==> src/rtl/dll_disc_pkg.sv <==
// Shared definitions for the multi-channel DLL discriminator: FSM encoding,
// default and derived widths, and the correction direction encoding.
package dll_disc_pkg;

    localparam int IQ_WIDTH_DEF    = 19;
    localparam int OP_WIDTH_DEF    = 8;
    localparam int SCALE_WIDTH_DEF = 16;

    // Derived widths at the default parameter set.
    localparam int QW          = OP_WIDTH_DEF + SCALE_WIDTH_DEF;
    localparam int PRE_WIDTH   = IQ_WIDTH_DEF + 1;
    localparam int INDEX_WIDTH = $clog2(PRE_WIDTH);

    localparam logic DPHI_DIR_FWD = 1'b0;
    localparam logic DPHI_DIR_REV = 1'b1;

    typedef enum logic [2:0] {
        S_IDLE,
        S_LOAD,
        S_NORM,
        S_MULT,
        S_DIV,
        S_OUT
    } state_t;

endpackage

==> src/rtl/dll_seq_divider.sv <==
// Restoring unsigned divider, one quotient bit per cycle. A start with a zero
// denominator is refused and flagged; done is high during the final iteration.
module dll_seq_divider #(
    parameter int NUM_WIDTH = 24,
    parameter int DEN_WIDTH = 8
) (
    input  logic                 clk,
    input  logic                 rst,
    input  logic                 start,
    input  logic [NUM_WIDTH-1:0] num,
    input  logic [DEN_WIDTH-1:0] den,
    output logic                 done,
    output logic                 div_by_zero,
    output logic [NUM_WIDTH-1:0] quotient
);
    localparam int CNT_W = $clog2(NUM_WIDTH + 1);

    logic [DEN_WIDTH-1:0] den_r;
    logic [DEN_WIDTH-1:0] rem;
    logic [DEN_WIDTH-1:0] rem_nx;
    logic [DEN_WIDTH:0]   trial;
    logic                 fits;
    logic [CNT_W-1:0]     cnt;
    logic                 busy;

    // The quotient register doubles as the numerator shift register.
    always_comb begin
        trial  = {rem, quotient[NUM_WIDTH-1]};
        fits   = (trial >= {1'b0, den_r});
        rem_nx = fits ? DEN_WIDTH'(trial - {1'b0, den_r}) : trial[DEN_WIDTH-1:0];
    end

    assign div_by_zero = start && (den == '0);
    assign done        = busy && (cnt == CNT_W'(1));

    always_ff @(posedge clk or posedge rst) begin
        if (rst) begin
            den_r    <= '0;
            rem      <= '0;
            quotient <= '0;
            cnt      <= '0;
            busy     <= 1'b0;
        end else if (start && (den != '0)) begin
            den_r    <= den;
            rem      <= '0;
            quotient <= num;
            cnt      <= CNT_W'(NUM_WIDTH);
            busy     <= 1'b1;
        end else if (busy) begin
            rem      <= rem_nx;
            quotient <= {quotient[NUM_WIDTH-2:0], fits};
            cnt      <= cnt - CNT_W'(1);
            if (cnt == CNT_W'(1)) busy <= 1'b0;
        end
    end

endmodule

==> src/rtl/dll_disc_mc.sv <==
// Shared DLL discriminator: queues per-channel early/late requests and returns
// a tagged, saturated code-phase correction, normalised or unnormalised.
module dll_disc_mc
    import dll_disc_pkg::*;
#(
    parameter int IQ_WIDTH    = 19,
    parameter int OP_WIDTH    = 8,
    parameter int SCALE_WIDTH = 16,
    parameter int SCALE       = 4096,
    parameter int SCALE_SHIFT = 8,
    parameter int DPHI_WIDTH  = 12,
    parameter int TAG_WIDTH   = 4,
    parameter int FIFO_DEPTH  = 4
) (
    input  logic                  clk,
    input  logic                  reset,
    input  logic                  start,
    input  logic [TAG_WIDTH-1:0]  tag,
    input  logic                  mode,
    input  logic [IQ_WIDTH-1:0]   iq_early,
    input  logic [IQ_WIDTH-1:0]   iq_late,
    output logic                  full,
    output logic                  overflow,
    output logic                  result_ready,
    output logic [TAG_WIDTH-1:0]  result_tag,
    output logic [DPHI_WIDTH-1:0] delta_phase_increment,
    output logic                  zero_sum
);
    localparam int Q_W = OP_WIDTH + SCALE_WIDTH;
    localparam int P_W = IQ_WIDTH + 1;
    localparam int I_W = $clog2(P_W);
    localparam int E_W = TAG_WIDTH + 1 + 2 * IQ_WIDTH;
    localparam int A_W = $clog2(FIFO_DEPTH);
    localparam int C_W = A_W + 1;
    localparam logic [SCALE_WIDTH-1:0] K    = SCALE_WIDTH'(SCALE);
    localparam logic [DPHI_WIDTH-1:0]  DMAX = {1'b0, {(DPHI_WIDTH-1){1'b1}}};

    function automatic logic [I_W-1:0] msb_idx(input logic [P_W-1:0] v);
        msb_idx = '0;
        for (int i = 0; i < P_W; i++)
            if (v[i]) msb_idx = I_W'(i);
    endfunction

    // ---------------- request FIFO ----------------
    logic [E_W-1:0] mem [FIFO_DEPTH];
    logic [A_W-1:0] wr_ptr, rd_ptr;
    logic [C_W-1:0] count;
    logic           push, pop;
    logic [E_W-1:0] head;
    state_t         state, state_nx;

    assign full = (count == C_W'(FIFO_DEPTH));
    assign push = start && !full;
    assign pop  = (state == S_IDLE) && (count != '0);
    assign head = mem[rd_ptr];

    always_ff @(posedge clk) begin
        if (push) mem[wr_ptr] <= {tag, mode, iq_early, iq_late};
    end

    always_ff @(posedge clk or posedge reset) begin
        if (reset) begin
            wr_ptr   <= '0;
            rd_ptr   <= '0;
            count    <= '0;
            overflow <= 1'b0;
        end else begin
            if (push) wr_ptr <= wr_ptr + A_W'(1);
            if (pop)  rd_ptr <= rd_ptr + A_W'(1);
            if (push && !pop)      count <= count + C_W'(1);
            else if (pop && !push) count <= count - C_W'(1);
            overflow <= start && full;
        end
    end

    // ---------------- datapath ----------------
    logic [TAG_WIDTH-1:0]  tag_r;
    logic                  mode_r, dir_r, zs_r;
    logic [IQ_WIDTH-1:0]   e_r, l_r;
    logic [P_W-1:0]        sum_r, diff_r, mx;
    logic [I_W-1:0]        idx, sh;
    logic [OP_WIDTH-1:0]   op_sum, op_diff, diff_sat;
    logic [Q_W-1:0]        p_r, prod, quotient, q_sel, r;
    logic [DPHI_WIDTH-1:0] mag, dphi_nx;
    logic                  div_start, div_done, div_zero;

    always_comb begin
        mx       = (sum_r >= diff_r) ? sum_r : diff_r;
        idx      = msb_idx(mx);
        sh       = (idx >= I_W'(OP_WIDTH)) ? idx - I_W'(OP_WIDTH - 1) : '0;
        diff_sat = (diff_r[P_W-1:OP_WIDTH] != '0) ? '1 : diff_r[OP_WIDTH-1:0];
        prod     = Q_W'(op_diff) * Q_W'(K);
        q_sel    = mode_r ? (zs_r ? '0 : quotient) : p_r;
        r        = q_sel >> SCALE_SHIFT;
        mag      = (r > Q_W'(DMAX)) ? DMAX : r[DPHI_WIDTH-1:0];
        dphi_nx  = (dir_r == DPHI_DIR_REV) ? -mag : mag;
    end

    assign div_start = (state == S_MULT) && mode_r;

    dll_seq_divider #(
        .NUM_WIDTH (Q_W),
        .DEN_WIDTH (OP_WIDTH)
    ) u_div (
        .clk         (clk),
        .rst         (reset),
        .start       (div_start),
        .num         (prod),
        .den         (op_sum),
        .done        (div_done),
        .div_by_zero (div_zero),
        .quotient    (quotient)
    );

    // ---------------- FSM ----------------
    always_ff @(posedge clk or posedge reset) begin
        if (reset) state <= S_IDLE;
        else       state <= state_nx;
    end

    always_comb begin
        state_nx = state;
        case (state)
            S_IDLE: if (count != '0) state_nx = S_LOAD;
            S_LOAD: state_nx = S_NORM;
            S_NORM: state_nx = S_MULT;
            S_MULT: state_nx = (mode_r && !div_zero) ? S_DIV : S_OUT;
            S_DIV:  if (div_done) state_nx = S_OUT;
            S_OUT:  state_nx = S_IDLE;
            default: state_nx = S_IDLE;
        endcase
    end

    always_ff @(posedge clk or posedge reset) begin
        if (reset) begin
            tag_r <= '0; mode_r <= 1'b0; e_r <= '0; l_r <= '0;
            sum_r <= '0; diff_r <= '0; dir_r <= DPHI_DIR_FWD;
            op_sum <= '0; op_diff <= '0; p_r <= '0; zs_r <= 1'b0;
            result_ready <= 1'b0; result_tag <= '0;
            delta_phase_increment <= '0; zero_sum <= 1'b0;
        end else begin
            result_ready <= 1'b0;
            if (pop) {tag_r, mode_r, e_r, l_r} <= head;
            case (state)
                S_LOAD: begin
                    sum_r <= {1'b0, e_r} + {1'b0, l_r};
                    if (e_r < l_r) begin
                        diff_r <= {1'b0, l_r} - {1'b0, e_r};
                        dir_r  <= DPHI_DIR_REV;
                    end else begin
                        diff_r <= {1'b0, e_r} - {1'b0, l_r};
                        dir_r  <= DPHI_DIR_FWD;
                    end
                end
                S_NORM: begin
                    // Shift keeps the ratio while fitting both into OP_WIDTH bits.
                    op_sum  <= mode_r ? OP_WIDTH'(sum_r >> sh) : '0;
                    op_diff <= mode_r ? OP_WIDTH'(diff_r >> sh) : diff_sat;
                end
                S_MULT: begin
                    p_r  <= prod;
                    zs_r <= mode_r && div_zero;
                end
                S_OUT: begin
                    result_ready          <= 1'b1;
                    result_tag            <= tag_r;
                    delta_phase_increment <= dphi_nx;
                    zero_sum              <= zs_r;
                end
                default: ;
            endcase
        end
    end

endmodule

==> config.mk <==
export PLATFORM = ihp-sg13g2
export DESIGN_NAME = dll_disc_mc
export DESIGN_NICKNAME = d
export VERILOG_FILES = /design/src/rtl/dll_disc_pkg.sv /design/src/rtl/dll_seq_divider.sv /design/src/rtl/dll_disc_mc.sv
export SDC_FILE = /design/constraint.sdc
export NUM_CORES = 1
export LEC_CHECK = 0
export BUFFER_PORTS_ARGS = -buffer_cell sg13g2_buf_2
export CAP_MARGIN = 25
export CORE_UTILIZATION = 60
export DETAILED_ROUTE_END_ITERATION = 10
export MAX_ROUTING_LAYER = Metal4
export PLACE_DENSITY = 0.82
export SLEW_MARGIN = 20
export SYNTH_ARGS = -nofsm -noshare
export SYNTH_HDL_FRONTEND = slang
export SYNTH_SLANG_ARGS = --single-unit
==> constraint.sdc <==
create_clock -name clk -period 9.72 [get_ports clk]
set_input_delay 0.972 -clock clk [delete_from_list [all_inputs] [get_ports clk]]
set_output_delay 0.972 -clock clk [all_outputs]
set_load 0.02 [all_outputs]
==> ihp-sg13g2_excerpts/config.mk <==
# From ihp-sg13g2/config.mk (excerpt)
# The design's config.mk overrides what is set with ?=.
export DONT_USE_CELLS += \
sg13g2_lgcp_1 \
sg13g2_sighold \
sg13g2_slgcp_1 \
sg13g2_dfrbp_2
export CORE_MARGIN ?= 17.5
export PLACE_DENSITY ?= 0.65
export MIN_ROUTING_LAYER    ?= Metal2
export MAX_ROUTING_LAYER    ?= Metal5
==> ihp-sg13g2_excerpts/tech.lef <==
# From ihp-sg13g2/lef/sg13g2_tech.lef (excerpt)
LAYER Metal2
  TYPE ROUTING ;
  DIRECTION VERTICAL ;
  PITCH 0.48 ;
  WIDTH 0.20 ;
END Metal2
LAYER Metal3
  TYPE ROUTING ;
  DIRECTION HORIZONTAL ;
  PITCH 0.42 ;
  WIDTH 0.20 ;
END Metal3
LAYER Metal4
  TYPE ROUTING ;
  DIRECTION VERTICAL ;
  PITCH 0.48 ;
  WIDTH 0.20 ;
END Metal4
LAYER Metal5
  TYPE ROUTING ;
  DIRECTION HORIZONTAL ;
  PITCH 0.42 ;
  WIDTH 0.20 ;
END Metal5
# From ihp-sg13g2/lef/sg13g2_stdcell.lef (excerpt)
SITE CoreSite
  CLASS CORE ;
  SIZE 0.48 BY 3.78 ;
END CoreSite
==> ihp-sg13g2_excerpts/setRC.tcl <==
# From ihp-sg13g2/setRC.tcl (excerpt)
# kohm/um and pF/um, for estimates until the routed wires are extracted.
set_layer_rc -layer Metal2 -resistance 2.53519E-03 -capacitance 1.69121E-04
set_layer_rc -layer Metal3 -resistance 1.54329E-03 -capacitance 1.82832E-04
set_layer_rc -layer Metal4 -resistance 6.31424E-04 -capacitance 1.66454E-04
set_layer_rc -layer Metal5 -resistance 6.84051E-04 -capacitance 8.57431E-05
set_wire_rc -signal -resistance 2.07259E-03 -capacitance 1.73072E-04
set_wire_rc -clock -resistance 2.48603E-03 -capacitance 1.44812E-04
==> ihp-sg13g2_excerpts/cells.lib <==
/* Excerpt of the cell library that the flow read, with its values unchanged. Cells: for some kinds
   of gate, the type with the most instances after synthesis (run 1). It also covers part of the
   worst setup path after synthesis (run 1). Some of that path's arcs have their delay table, with
   only the index points near the path's slews and loads. Of an arc's conditions, only those that
   set its delay on the path are kept. Other cells, attributes and tables are omitted. */
/* ihp-sg13g2/lib/sg13g2_stdcell_typ_1p20V_25C.lib */
library (sg13g2_stdcell_typ_1p20V_25C) {
  delay_model : table_lookup;
  capacitive_load_unit (1,pf);
  leakage_power_unit : "1pW";
  time_unit : "1ns";
  voltage_unit : "1V";
  nom_temperature : 25;
  nom_voltage : 1.2;
  operating_conditions (sg13g2_stdcell_typ_1p20V_25C) {
    process : 1;
    temperature : 25;
    voltage : 1.2;
  }
  lu_table_template (TIMING_DELAY_7x7ds1) {
    variable_1 : input_net_transition;
    variable_2 : total_output_net_capacitance;
  }
  cell (sg13g2_dfrbpq_1) {
    area : 48.9888;
    cell_leakage_power : 510.516;
    pin (Q) {
      direction : "output";
      function : "IQ";
      timing () {
        related_pin : "CLK";
        timing_sense : non_unate;
        timing_type : rising_edge;
        cell_fall (TIMING_DELAY_7x7ds1) {
          index_1 ("0.0186, 0.0966");
          index_2 ("0.001, 0.0234");
          values ( \
            "0.154285, 0.209118", \
            "0.191894, 0.246853" \
          );
        }
      }
    }
    pin (CLK) {
      direction : "input";
      capacitance : 0.00276968;
    }
    pin (D) {
      direction : "input";
      capacitance : 0.00141962;
    }
    pin (RESET_B) {
      direction : "input";
      capacitance : 0.00508666;
    }
    ff (IQ,IQN) {
      clear : "RESET_B'";
      clocked_on : "CLK";
      next_state : "D";
    }
  }
  cell (sg13g2_mux2_1) {
    area : 18.144;
    cell_leakage_power : 246.339;
    pin (X) {
      direction : "output";
      function : "(!S*A0)+(S*A1)";
      timing () {
        related_pin : "S";
        timing_sense : negative_unate;
        timing_type : combinational;
        when : "(A0 * !A1)";
        cell_rise (TIMING_DELAY_7x7ds1) {
          index_1 ("0.0186, 0.0966");
          index_2 ("0.001, 0.0234");
          values ( \
            "0.115562, 0.184804", \
            "0.148863, 0.218209" \
          );
        }
      }
    }
    pin (A0) {
      direction : "input";
      capacitance : 0.00278055;
    }
    pin (A1) {
      direction : "input";
      capacitance : 0.00288461;
    }
    pin (S) {
      direction : "input";
      capacitance : 0.00505031;
    }
  }
  cell (sg13g2_nand2_1) {
    area : 7.2576;
    cell_leakage_power : 81.2456;
    pin (Y) {
      direction : "output";
      function : "!(A*B)";
      timing () {
        related_pin : "B";
        timing_sense : negative_unate;
        timing_type : combinational;
        cell_fall (TIMING_DELAY_7x7ds1) {
          index_1 ("0.0186, 0.0966");
          index_2 ("0.001, 0.0234, 0.039, 0.0648");
          values ( \
            "0.0350609, 0.128175, 0.191859, 0.297118", \
            "0.0596944, 0.16506, 0.229528, 0.335047" \
          );
        }
      }
    }
    pin (A) {
      direction : "input";
      capacitance : 0.00288593;
    }
    pin (B) {
      direction : "input";
      capacitance : 0.00297812;
    }
  }
  cell (sg13g2_nor2b_1) {
    area : 9.072;
    pin (Y) {
      direction : "output";
      function : "!(A+!B_N)";
      timing () {
        related_pin : "B_N";
        timing_sense : positive_unate;
        timing_type : combinational;
        cell_fall (TIMING_DELAY_7x7ds1) {
          index_1 ("0.0186, 0.0966");
          index_2 ("0.001, 0.0234, 0.039");
          values ( \
            "0.0589287, 0.112919, 0.147915", \
            "0.0923238, 0.147495, 0.182569" \
          );
        }
      }
    }
    pin (A) {
      direction : "input";
      capacitance : 0.00292348;
    }
    pin (B_N) {
      direction : "input";
      capacitance : 0.00226593;
    }
  }
  cell (sg13g2_o21ai_1) {
    area : 9.072;
    cell_leakage_power : 126.64;
    pin (Y) {
      direction : "output";
      function : "!((A1+A2)*B1)";
      timing () {
        related_pin : "A1";
        timing_sense : negative_unate;
        timing_type : combinational;
        cell_rise (TIMING_DELAY_7x7ds1) {
          index_1 ("0.0186, 0.0966, 0.174");
          index_2 ("0.001, 0.0234");
          values ( \
            "0.0668415, 0.223627", \
            "0.0953483, 0.256032", \
            "0.113884, 0.283765" \
          );
        }
      }
    }
    pin (A1) {
      direction : "input";
      capacitance : 0.00337155;
    }
    pin (A2) {
      direction : "input";
      capacitance : 0.0033406;
    }
    pin (B1) {
      direction : "input";
      capacitance : 0.00320963;
    }
  }
}
### Word-level counts from Yosys, hierarchy flattened

Memory sizes are Yosys's and may differ from the RTL's. A register that Yosys moved wholly into a read port is not among the register bits.
Cells that the tools add are included.

* register bits: 141
* memory bits (writable): 172
* bits of input ports: 46
* memories kept: 1

* add/subtract/negate cells: 11
* order comparisons: 5
* eq/ne operators: 9
* shift operators: 2
* muxes and demuxes: 49
* reduce and logical (&&, ||, !) cells: 23

Memory list
* mem: words 4, bits a word 43, rd ports 1, clocked after Yosys merged registers in 1, wr ports 1, line dll_disc_mc.sv:45 `logic [E_W-1:0] mem [FIFO_DEPTH];`

Operators by type and width (count)
* $mux 5: 21
* $mux 24: 4
* $mux 8: 6
* $mux 20: 2
* $shr 20x5->8: 2
* $sub 19x19->20: 2
* $mux 12: 2
* $add 19x19->20: 1
* $ge 20x20->1: 1
* $lt 19x19->1: 1
* $gt 16x11->1 const B: 1
* $pmux 3 s5: 1
* $mux 3: 4
* $neg 12->12: 1
* $reduce_bool 12->1: 1
* $logic_and 1x1->1: 11
* $eq 3x3->1 const B: 3
* $ge 9x8->1: 1
* $mux 1: 9
* $logic_not 8->1: 1
* $reduce_bool 8->1: 1
* $sub 8x8->8: 1
* $eq 3x2->1 const B: 2
* $eq 5x1->1 const B: 1
* 14 further kinds: 19

### Depth between registers and ports, before layout

Gate-level depths: netlist (run 1).

* depth in word-level cells: 25
* mapped depth: 18
* mapped depth without buffers: 13

### By module

Synthesis (run 1) repeated with hierarchy kept, for this count alone.

* cell total of the unflattened synthesis: 2084
* area, all modules: 37656.9 sq um

By module, submodules not included
* dll_disc_mc: instances 1, cells an instance 1786, area an instance 32984.9 sq um, sequential area each 15088.6 sq um
* dll_seq_divider: instances 1, cells an instance 298, area an instance 4672.0 sq um, sequential area each 2253.5 sq um

### Worst setup path before layout (run 1)

No wires, ideal clock.

* path kind: register to register
* from: register sum_r[4]
* to: register op_diff[0]
* setup time: 0.124 ns
* data arrival time: 2.062 ns
* required time: 9.596 ns
* slack: 7.533 ns
* stages on the path, launching flop included: 18
* path buffers: 4
* cell sequence: dfrbpq_1 > buf_8 > nor2b_1 > nor4_1 > a221oi_1 > o21ai_1 > and3_1 > buf_4 > o21ai_1 > buf_2 > mux2_1 > nand2_1 > nand2_2 > buf_8 > mux4_1 > mux2_1 > a221oi_1 > nor3_1

* cells in the longest elaborated chain, start to end: 25
* elaborated cells on any way between the ends: 26
* those cells by class: add/sub (1); order compare (2); shift (1); mux (22)

RTL lines
* from (decl): line dll_disc_mc.sv:80 `logic [P_W-1:0] sum_r, diff_r, mx;`
* from (signal assigned): line dll_disc_mc.sv:146 `sum_r <= {1'b0, e_r} + {1'b0, l_r};`
* $ge 20x20->1: line dll_disc_mc.sv:88 `mx = (sum_r >= diff_r) ? sum_r : diff_r;`
* $mux 20 *: line dll_disc_mc.sv:88
* $mux 1: line dll_disc_mc.sv:41 `if (v[i]) msb_idx = I_W'(i);`
* $mux 5 (17 in series): line dll_disc_mc.sv:41
* $mux 5 *: line dll_disc_mc.sv:41
* $sub 5x3->5 or $ge 5x4->1 (tied branches): line dll_disc_mc.sv:90 `sh = (idx >= I_W'(OP_WIDTH)) ? idx - I_W'(OP_WIDTH - 1) : '0;`
* $mux 5 *: line dll_disc_mc.sv:90
* $shr 20x5->8 *: line dll_disc_mc.sv:158 `op_diff <= mode_r ? OP_WIDTH'(diff_r >> sh) : diff_sat;`
* $mux 8 *: line dll_disc_mc.sv:158
* to (signal assigned): line dll_disc_mc.sv:158
* to (decl): line dll_disc_mc.sv:82 `logic [OP_WIDTH-1:0] op_sum, op_diff, diff_sat;`

Mark *: on every way between the ends. The rest lies on a longest branch, timed or not.
A chain may end at the register's enable or synchronous reset.

### Worst setup path after layout (run 1)

* from: register diff_r[10]
* to: register op_diff[1]

* cells in the longest elaborated chain, start to end: 25
* elaborated cells on any way between the ends: 28
* those cells by class: add/sub (1); order compare (2); shift (1); mux (23); reduce/logical (1)

RTL lines
* from (decl): line dll_disc_mc.sv:80
* from (signal assigned): line dll_disc_mc.sv:148 `diff_r <= {1'b0, l_r} - {1'b0, e_r};`
* from (signal assigned): line dll_disc_mc.sv:151 `diff_r <= {1'b0, e_r} - {1'b0, l_r};`
* $ge 20x20->1: line dll_disc_mc.sv:88
* $mux 20: line dll_disc_mc.sv:88
* $mux 1: line dll_disc_mc.sv:41
* $mux 5 (18 in series): line dll_disc_mc.sv:41
* $sub 5x3->5 or $ge 5x4->1 (tied branches): line dll_disc_mc.sv:90
* $mux 5: line dll_disc_mc.sv:90
* $shr 20x5->8: line dll_disc_mc.sv:158
* $mux 8 *: line dll_disc_mc.sv:158

Marked as above.

### Use of the excerpt's cells after synthesis (run 1)

Cells by type
* dfrbpq_1: count 354, area of all instances 17342.0 sq um
* mux2_1: count 240, area of all instances 4354.6 sq um
* o21ai_1: count 210, area of all instances 1905.1 sq um
* nand2_1: count 183, area of all instances 1328.1 sq um
* nor2b_1: count 77, area of all instances 698.5 sq um
* types not in the excerpt (33): count 1020, area of all instances 11901.6 sq um
* total: count 2084, area of all instances 37530.0 sq um

### Slew, load and delay along the worst setup path after synthesis (run 1)

No wires, ideal clock.

* path kind: register to register
* launch clock arrival: 0.0000 ns

Arcs
* dfrbpq_1: arc CLK -> Q, edge in and out rise -> fall, input slew 0.0000 ns, output load 0.0084 pF, cell delay 0.1635 ns, output arrival 0.1635 ns
* buf_8: arc A -> X, edge in and out fall -> fall, input slew 0.0358 ns, output load 0.0247 pF, cell delay 0.0796 ns, output arrival 0.2431 ns
* nor2b_1: arc B_N -> Y, edge in and out fall -> fall, input slew 0.0254 ns, output load 0.0063 pF, cell delay 0.0746 ns, output arrival 0.3177 ns
* nor4_1: arc B -> Y, edge in and out fall -> rise, input slew 0.0337 ns, output load 0.0029 pF, cell delay 0.1390 ns, output arrival 0.4566 ns
* a221oi_1: arc A1 -> Y, edge in and out rise -> fall, input slew 0.1130 ns, output load 0.0033 pF, cell delay 0.1037 ns, output arrival 0.5603 ns
* o21ai_1: arc A1 -> Y, edge in and out fall -> rise, input slew 0.0821 ns, output load 0.0057 pF, cell delay 0.1234 ns, output arrival 0.6837 ns
* and3_1: arc B -> X, edge in and out rise -> rise, input slew 0.0963 ns, output load 0.0039 pF, cell delay 0.1394 ns, output arrival 0.8231 ns
* buf_4: arc A -> X, edge in and out rise -> rise, input slew 0.0368 ns, output load 0.0177 pF, cell delay 0.0943 ns, output arrival 0.9174 ns
* o21ai_1: arc A2 -> Y, edge in and out rise -> fall, input slew 0.0357 ns, output load 0.0026 pF, cell delay 0.0512 ns, output arrival 0.9686 ns
* buf_2: arc A -> X, edge in and out fall -> fall, input slew 0.0432 ns, output load 0.0229 pF, cell delay 0.1020 ns, output arrival 1.0706 ns
* mux2_1: arc S -> X, edge in and out fall -> rise, input slew 0.0479 ns, output load 0.0062 pF, cell delay 0.1441 ns, output arrival 1.2148 ns
* nand2_1: arc B -> Y, edge in and out rise -> fall, input slew 0.0449 ns, output load 0.0246 pF, cell delay 0.1453 ns, output arrival 1.3600 ns
* nand2_2: arc B -> Y, edge in and out fall -> rise, input slew 0.1521 ns, output load 0.0087 pF, cell delay 0.0746 ns, output arrival 1.4347 ns
* buf_8: arc A -> X, edge in and out rise -> rise, input slew 0.0548 ns, output load 0.0596 pF, cell delay 0.0966 ns, output arrival 1.5312 ns
* mux4_1: arc S0 -> X, edge in and out rise -> fall, input slew 0.0441 ns, output load 0.0027 pF, cell delay 0.2140 ns, output arrival 1.7452 ns
* mux2_1: arc A0 -> X, edge in and out fall -> fall, input slew 0.0377 ns, output load 0.0030 pF, cell delay 0.1114 ns, output arrival 1.8567 ns
* a221oi_1: arc A2 -> Y, edge in and out fall -> rise, input slew 0.0357 ns, output load 0.0030 pF, cell delay 0.1428 ns, output arrival 1.9995 ns
* nor3_1: arc A -> Y, edge in and out rise -> fall, input slew 0.1073 ns, output load 0.0014 pF, cell delay 0.0629 ns, output arrival 2.0624 ns

* data arrival time: 2.0624 ns
* required time: 9.5958 ns
* slack: 7.5334 ns

==> impl_results.md, run 1 <==
- Largest cells by area after synthesis: dfrbpq_1 46%, mux2_1 12%, mux4_1 6.1%
- Setup violators final: 0
- Number of cells on the worst reg-to-reg path: 15
- CTS tree: built
- Die width: 285 um
- Cell taking the most area after synthesis: dfrbpq_1
- CP Launch Type: flip-flop
- Port Buffer Count: between 60 and 70
- CP most frequent cell: buf_1
- RSZ-0062 raised after global routing: false
- Vias per cell: 6.85
- CTS Hold Bufs: 0
- Synth warnings: 1
- Outcome: finished clean
- Fmax: 0.320 GHz
- First-pass GRT wire length: 110000 um
- Total grt overflow: 0
- Crit path DAT: ~3300 ps
- Final Skew: 13.3 ps
- DR DRC count: 0
- Origin of the worst min-delay path: sum_r[6]
- Avg Cell Area, Syn: approximately 18 sq um
- Boundary Pins: 66
- DRT Wirelength: 69600 um
- Worst slew pin tran: 888 ps
- R2R Setup Slk: about 6600 ps
- Fin crit period: 3130 ps
- Starting Density: between 60% and 70%
- Starting DRT DRC Count: 1047
- CP Class: flip-flop to flip-flop
- Yosys reg bits: 354
- Main combinational cell family by area after synthesis: multiplexers
- Multiplexer share of the synthesized area: 17.7%
- Pin count of the biggest net entering global routing: 9
- Ys flop type: dfrbpq_1
- Xor/xnor share of the synthesized area: between 3 and 4%
- Clk pin slew, worst setup/hold paths: 30 ps
- Top post-synthesis cells by count: 354 x dfrbpq_1, 240 x mux2_1, 210 x o21ai_1, 183 x nand2_1, 145 x buf_1
- Compound-gate portion of the synthesized area: between 10% and 20%
- Vias: 16.0k
- Routability cong.: approximately 0.65
- Crit end category: flip-flop
- Relative slew slack: 64.6%
- Hold path cells: 2
- Post_cts resized: 0
- Antenna violations before repair: 0
- Final hold slack: 286 ps
- Post-Syn Area: 0.0375 sq mm
- Post-synth top area share: between 40% and 50%
- Period utilization: about a third
- Worst Hold Class: flip-flop to flip-flop
- Vert. Die Dim: 285 um
- Core Box Area: 0.0613 sq mm
- Layout cell share with drive strength beyond 1: ~5.9%
- CTS sink cnt: 354
- Sequential share of the synthesized area: 46.2%
- Total negative slack: 0 ps
- Max Root-Sink Buffers: 3
- DP Wirelength: between 50000 and 60000 um
- Mapped Cells: 2084
- H-Tree Depth: 3
- Hold Path End: sum_r[6]
- Crit Path Max Fanout: 8
- Post-CTS setup repair buffer count: 0
- Num CTS Buffers: 54
- Buf+Inv Stages, Crit Path: 3
- Vias in the first global route: ~16k
- CP required: 9910 ps
- Die area: 0.0813 sq mm
- Rows: 65
- Tap cells: 0
- Area growth, synth to finish: 8.83%
- Number of routed nets with antenna violations: 0
- Most frequent cell after synthesis: dfrbpq_1
- Max_cap viols: 0
- Post-synth cell types: 38
- Slowest-stage cell, CP: nand4_1
- Clk Latency, worst-skew pair: between 300 and 400 ps
- Reg2reg end: op_diff[1]
- Cell Count, Final, Fillers Out: 2332
- WL per Instance: 29.8 um
- Max-fanout violation count: 0
- Overall global routing resource usage: 15.2%
- # diodes: 0
- Slowest cell delay on critical path: 410 ps
- Simple-gate area share of the yosys netlist: around 14%
- Crit path cell chain: buf_1 > nor2b_1 > nor4_2 > and4_1 > o21ai_1 > and3_1 > a221oi_1 > nand4_1 > buf_1 > buf_1 > o21ai_1 > a21oi_1 > mux2_1 > mux2_1 > a22oi_1
- Pins Over Slew Limit: 0
- Nets: roughly 2.4k
- DRT Pass-1 Iters: 5
- Cell family with the largest share of critical-path delay: simple AND/OR/NAND/NOR gates
- Count of final hold-check violations: 0
- Root buf cell: buf_8
- Reg2reg start: diff_r[10]
- Cells after DPL: 2274
==> sequential cells by signal, summed over array words and instances (netlist names), 4 cells and up <==
signal	count
diff_r	18
l_r	19
u_div.cnt	5
op_diff	8
delta_phase_increment	12
u_div.den_r	8
tag_r	4
u_div.quotient	24
mem	172
e_r	19
p_r	8
op_sum	8
u_div.rem	8
sum_r	20
result_tag	4
==> layout by cell type (no fill, tap or decap), drive strengths merged, types with 11 or more instances in the layout <==
cell | synthesis | final
buf | 232 | 309
a22oi | 23 | 23
nor2b | 78 | 78
tiehi | 1 | 172
mux4 | 60 | 60
xnor2 | 49 | 49
a21o | 37 | 37
nor4 | 28 | 28
nand2 | 188 | 188
nand4 | 11 | 11
or2 | 23 | 23
nor2 | 129 | 129
dfrbpq | 354 | 354
inv | 54 | 54
a221oi | 49 | 49
and2 | 18 | 18
xor2 | 29 | 29
nand2b | 54 | 54
a21oi | 126 | 126
mux2 | 240 | 240
nor3 | 29 | 29
nand3 | 30 | 30
o21ai | 210 | 210
==> kinds of logic after synthesis <==
group | after synthesis
other | 1
and+or+nand+nor | 620
DFF | 354
xor gates and xnor gates | 78
AOI/OAI and AO/OA | 445
muxes | 300
buffers and inverters | 286
==> metrics by stage <==
step	setup WS, ps	utilization [%]	cell area [sq um]
2_1_floorplan	5450	-	38800
3_3_place_gp	6780	62.6	38400
3_5_place_dp	6650	62.6	38400
4_1_cts	6700	66.6	40800
5_1_grt	6470	66.6	40800
6_report	6590	66.6	40800
==> tightest hold or removal path: cells and delay by family (launching register included) <==
family / cells / cell delay, ps
DFF: 1 / 170
and+or+nand+nor: 1 / 40
AOI/OAI and AO/OA: 1 / 40
==> layer usage <==
metal	vias up	routed length [um]	share of wire [%]	global-route usage (%)
Metal3	607	29100	42	16.6
Metal2	7427	36700	53	28.2
Metal1	7933	-	-	-
Metal4	0	3680	5.3	0.597
Metal5	-	0	0	-
==> worst max-delay path by stage <==
stage                    start          to  slack, ps  depth (start not counted)
finish              diff_r[10]  op_diff[1]       6590                         15
global route        diff_r[10]  op_diff[1]       6470                         15
CTS                 diff_r[10]  op_diff[1]       6700                         15
detailed placement       start   mem[3][3]       6650                          9
global placement         start   mem[3][6]       6780                          9
floorplan                reset    count[0]       5450                          1
==> area by class of cell <==
type,count,area (sq um)
inverters,54,299
repair buffers,251,1940
tie cells,172,1250
clock buffers,58,2430
fillers,2745,20500
multi-input cells,1443,17600
flip-flops and latches,354,17300
Power of run 1 is left out: the tool's default activity adds up to more than one toggle a clock period on the data nets, which glitch-free logic cannot reach.
==> run 2: changes to the inputs <==
--- a/config.mk
+++ b/config.mk
@@ -7,10 +7,10 @@
 export LEC_CHECK = 0
 export BUFFER_PORTS_ARGS = -buffer_cell sg13g2_buf_2
 export CAP_MARGIN = 25
-export CORE_UTILIZATION = 60
+export CORE_UTILIZATION = 56
 export DETAILED_ROUTE_END_ITERATION = 10
 export MAX_ROUTING_LAYER = Metal4
-export PLACE_DENSITY = 0.82
+export PLACE_DENSITY = 0.8
 export SLEW_MARGIN = 20
 export SYNTH_ARGS = -nofsm -noshare
 export SYNTH_HDL_FRONTEND = slang
==> constraint.sdc (replaced) <==
create_clock -name clk -period 2.7 [get_ports clk]
set_input_delay 0.27 -clock clk [delete_from_list [all_inputs] [get_ports clk]]
set_output_delay 0.27 -clock clk [all_outputs]
set_load 0.02 [all_outputs]
==> impl_results.md, run 2 (synthesized netlist as in run 1, its figures left out) <==
- Crit Path Max Fanout: 8
- # diodes: 0
- Hold Path End: overflow
- Number of cells on the worst reg-to-reg path: 16
- Layout cell share with drive strength beyond 1: 7.24%
- WL per Instance: 28.8 um
- Rows: slightly below 70
- Outcome: finished clean
- Vias per cell: 6.81
- Worst slew pin tran: 632 ps
- Max_cap viols: 0
- Max reg flops: 172
- DRT Pass-1 Iters: 5
- Pins Over Slew Limit: 0
- Relative slew slack: 74.8%
- Clk Latency, worst-skew pair: between 300 and 400 ps
- Most frequent cells in the layout: 354 x dfrbpq_1, 240 x mux2_1, 210 x o21ai_1, 199 x buf_1, 183 x nand2_1
- Routability cong.: 0.643
- Worst Hold Class: input pin to flip-flop
- Area growth, synth to finish: 10.0%
- Antenna violations before repair: 0
- Max Root-Sink Buffers: 3
- H-Tree Depth: 3
- Num CTS Buffers: 54
- Fillers: 3122
- Hold path cells: 2
- CP Launch Type: flip-flop
- Final hold slack: roughly 110 ps
- Vert. Die Dim: slightly below 300 um
- Tap cells: 0
- CP most frequent cell: a221oi_1
- Starting Density: 56.5%
- R2R Setup Slk: 120 ps
- Commonest non-fill, non-tap cell in the layout: dfrbpq_1
- Total grt overflow: 0
- Root buf cell: buf_8
- CP required: 2920 ps
- Boundary Pins: 66
- Vias in the first global route: 16.2k
- Setup violators final: 0
- First-pass GRT wire length: 109000 um
- Clk pin slew, worst setup/hold paths: 30 ps
- DRT Wirelength: 68400 um
- Reg2reg start: diff_r[9]
- Pin count of the biggest net entering global routing: 9
- Period utilization: 95.7%
- Largest register by flop count: mem
- CTS Hold Bufs: 0
- Crit path DAT: 2810 ps
- CTS sink cnt: about 350
- CP Class: flip-flop to flip-flop
- Crit path cell chain: buf_1 > nor2b_1 > nor4_1 > a221oi_1 > o21ai_1 > nor2_1 > a221oi_1 > nand3_1 > a21oi_2 > nand2_2 > buf_8 > buf_2 > mux4_1 > a22oi_1 > a21oi_1 > a21o_1
- Slowest cell delay on critical path: 260 ps
- Nets: 2419
- Die width: between 200 and 300 um
- Fin crit period: 2580 ps
- Core Box Area: 0.0664 sq mm
- Vias: roughly 16k
- Port Buffer Count: 65
- Overall global routing resource usage: between 10 and 15%
- Count of final hold-check violations: 0
- Final Skew: 16.7 ps
- Starting DRT DRC Count: 1265
- Max-fanout violation count: 0
- Slowest-stage cell, CP: a221oi_1
- Regs by FF count: mem: 172 flops, u_div.quotient: 24 flops, sum_r: 20 flops
- CTS tree: built
- Reg2reg end: op_sum[5]
- Layout Utilization: 62.2%
- Origin of the worst min-delay path: start
- Fmax: 0.387 GHz
- Die area: 0.0864 sq mm
- DR DRC count: 0
- Crit end category: flip-flop
- DP Wirelength: 52500 um
- Number of routed nets with antenna violations: 0
[run 2: changes by cell type in the layout (fill, tap and decap cells not counted), moves of 2 or more]
cell,delta
buf_8,+2
buf_4,+5
buf_2,+23
buf_1,+13
[run 2: per-stage QoR]
stage / area [sq um] / instances / TNS [ps] / worst slack, ps
finish: 41300 / 2375 / 0 / 117
CTS: 41200 / 2364 / 0 / 57.3
detailed placement: 38700 / 2305 / -67.8 / -67.8
global placement: 38700 / 2305 / -46.2 / -46.2
global route: 41300 / 2375 / -20.5 / -17.8
floorplan: 38800 / 2255 / 0 / 513
[run 2: per-layer routing]
metal,global-route usage [%],wire length [um],up-vias
Metal5,-,0,-
Metal4,0.555,3730,0
Metal2,26.9,37000,7535
Metal3,15.1,27700,596
Metal1,-,-,8040
[run 2: layout make-up]
| type | count | area, sq um | area share [%] |
|---|---|---|---|
| clock buffers | 58 | 2430 | 5.90 |
| multi-input cells | 1443 | 17600 | 42.6 |
| flip-flops and latches | 354 | 17300 | 42.0 |
| tie cells | 172 | 1250 | 3.02 |
| repair buffers | 294 | 2360 | 5.72 |
| inverters | 54 | 301 | 0.730 |
[run 2: worst max path at each step]
stage                          start          to  slack (ps)  cells after the start
after floorplan             sum_r[4]  op_diff[0]         510                     17
after global placement        l_r[0]  diff_r[15]         -50                     15
after detailed placement      l_r[0]  diff_r[15]         -70                     15
after CTS                 diff_r[10]  op_diff[1]          60                     16
after global routing       diff_r[9]  op_diff[3]         -20                     17
final                      diff_r[9]   op_sum[5]         120                     16
[run 2: timing repair]
item                       in CTS  in global routing
setup endpoints to repair       2                 23
gates resized for setup         0                  6
setup buffers                   1                 11
pin swaps                       1                  9
[run 2: worst max-delay path: cells and delay by family (launching register included)]
family / cells / cell delay, ps
AO/OA/AOI/OAI: 7 / 1060
multiplexers: 1 / 150
AND/OR/NAND/NOR: 5 / 650
flip-flops: 1 / 200
buffers and inverters: 3 / 400
Power of run 2 is left out for the same reason.
==> run 3: changes to the inputs <==
--- a/config.mk
+++ b/config.mk
@@ -5,7 +5,7 @@
 export SDC_FILE = /design/constraint.sdc
 export NUM_CORES = 1
 export LEC_CHECK = 0
-export BUFFER_PORTS_ARGS = -buffer_cell sg13g2_buf_2
+export BUFFER_PORTS_ARGS = -buffer_cell sg13g2_buf_4
 export CAP_MARGIN = 25
 export CORE_UTILIZATION = 56
 export DETAILED_ROUTE_END_ITERATION = 10
==> impl_results.md, run 3 (synthesized netlist as in run 1, its figures left out) <==
- Outcome: finished clean
- Die width: 294 um
- Nets: 2419
- Cells after DPL: between 2k and 2.5k
- R2R Setup Slk: ~160 ps
- CTS tree: built
- Area growth, synth to finish: 10.9%
- CTS sink cnt: ~350
- Fillers: a little over 3k
- Largest register by flop count: mem
- DRT Wirelength: ~69000 um
- Vert. Die Dim: 294 um
- Pins Over Slew Limit: 0
- Max reg flops: approximately 170
- Setup violators final: 0
- Total grt overflow: 0
- Most frequent cells in the layout: 354 x dfrbpq_1, 240 x mux2_1, 211 x buf_1, 210 x o21ai_1, 183 x nand2_1
- Layout cell share with drive strength beyond 1: between 6 and 7%
- First-pass GRT wire length: roughly 110000 um
- GR Layer Usage Metal2: between 20 and 30%
- Port Buffer Count: 65
- Regs by FF count: mem: 172 flops, u_div.quotient: 24 flops, sum_r: 20 flops
- Vias per cell: between 6 and 7
- Max_cap viols: 0
- Final hold slack: between 90 and 100 ps
- Commonest non-fill, non-tap cell in the layout: dfrbpq_1
- Reg2reg end: op_diff[3]
- Crit path DAT: 2760 ps
- Metal4 usage: less than 1%
- Max-fanout violation count: 0
- Num CTS Buffers: 54
- DP Wirelength: approximately 53000 um
- Clk Latency, worst-skew pair: 350 ps
- Count of final hold-check violations: 0
- Relative slew slack: 79.0%
- Number of routed nets with antenna violations: 0
- DRT Pass-1 Iters: 5
- Worst slew pin tran: approximately 530 ps
- CP Class: flip-flop to flip-flop
- Hold Path End: overflow
- Routability cong.: 0.670
- Placed cell area: around 0.039 sq mm
- Fin crit period: between 2000 and 3000 ps
- Clk pin slew, worst setup/hold paths: roughly 30 ps
- Crit Path Max Fanout: 7
- Cell Count, Final, Fillers Out: 2375
- CP Launch Type: flip-flop
- Tap cells: 0
- Origin of the worst min-delay path: start
- Busiest grt layer: Metal2
- Crit end category: flip-flop
- Sequential cell area: 0.0173 sq mm
- Starting Density: 56.5%
- Period utilization: 93.9%
- CP required: 2920 ps
- GRT Metal3 Usage: around 15%
- Die area: 0.0864 sq mm
- Fmax: 0.394 GHz
- Overall global routing resource usage: 14.5%
- # diodes: 0
- Multi-input combinational cell area: about 0.018 sq mm
- Vias: 16.1k
- Number of cells on the worst reg-to-reg path: 16
- Worst Hold Class: input pin to flip-flop
- DR DRC count: 0
- Reg2reg start: diff_r[18]
- Vias in the first global route: 16.3k
- Pin count of the biggest net entering global routing: 9
- H-Tree Depth: 3
- Final Cell Area: approximately 0.042 sq mm
- Core Box Area: 0.0664 sq mm
- Boundary Pins: 66
- Hold path cells: 2
- Antenna violations before repair: 0
- Max Root-Sink Buffers: 3
- Root buf cell: buf_8
- Final Skew: 14.9 ps
- WL per Instance: around 30 um
- Rows: just under 70
- Starting DRT DRC Count: between 1k and 1.5k
-- run 3: cell types whose count changed in the layout (fill, tap and decap cells not counted) --
cell / before / now
buf_4: 5 / 68
nor2_1: 128 / 127
buf_2: 88 / 13
nor2_2: 1 / 2
buf_1: 199 / 211
-- run 3: repair_timing --
action | in CTS | in global routing
setup endpoints to repair | 1 | 26
hold buffers | 0 | 0
pin swaps | 0 | 5
endpoints found under the hold margin | 0 | 0
resized for setup | 1 | 5
setup buffers | 0 | 8
-- run 3: critical path: stages, from the launching register on --
cell	delay [ps]
dfrbpq_1	210
buf_1	170
nor2b_1	150
nor4_1	70
a221oi_1	170
o21ai_1	110
nor2_1	140
nand4_1	200
nand4_1	90
buf_2	100
buf_2	110
buf_1	140
buf_1	180
o21ai_1	120
mux2_1	150
nor4_1	200
o21ai_1	90
-- run 3: worst max path at each step --
| stage | from | to | slack [ps] | cells after the start |
|---|---|---|---|---|
| after detailed placement | l_r[0] | diff_r[15] | 2 | 14 |
| after global routing | diff_r[18] | op_diff[3] | -20 | 16 |
| after global placement | l_r[0] | diff_r[15] | 20 | 13 |
| after floorplan | sum_r[4] | op_diff[0] | 510 | 17 |
| final | diff_r[18] | op_diff[3] | 160 | 16 |
| after CTS | l_r[0] | diff_r[15] | 30 | 14 |
-- run 3: area by class of cell --
class / count / share of cell area [%]
Sequential cell: 354 / 41.7
Inverter: 54 / 0.724
Clock buffer: 58 / 5.85
Multi-Input combinational cell: 1443 / 42.3
Tie cell: 172 / 3.00
Timing Repair Buffer: 294 / 6.45
-- run 3: metal layers --
layer / part of all wire (%) / wire, um / vias up
Metal4: 5.9 / 4100 / 0
Metal3: 40 / 28000 / 681
Metal2: 54 / 37200 / 7398
Metal5: 0 / 0 / -
Metal1: - / - / 8050
-- run 3: through the flow --
stage	worst slack (ps)	TNS [ps]	utilization [%]
floorplan	513	0	-
global placement	23.7	0	58.9
detailed placement	2.22	0	58.9
CTS	31.9	0	62.5
global route	-20.0	-30.0	62.7
finish	164	0	62.7
Power of run 3 is left out for the same reason.
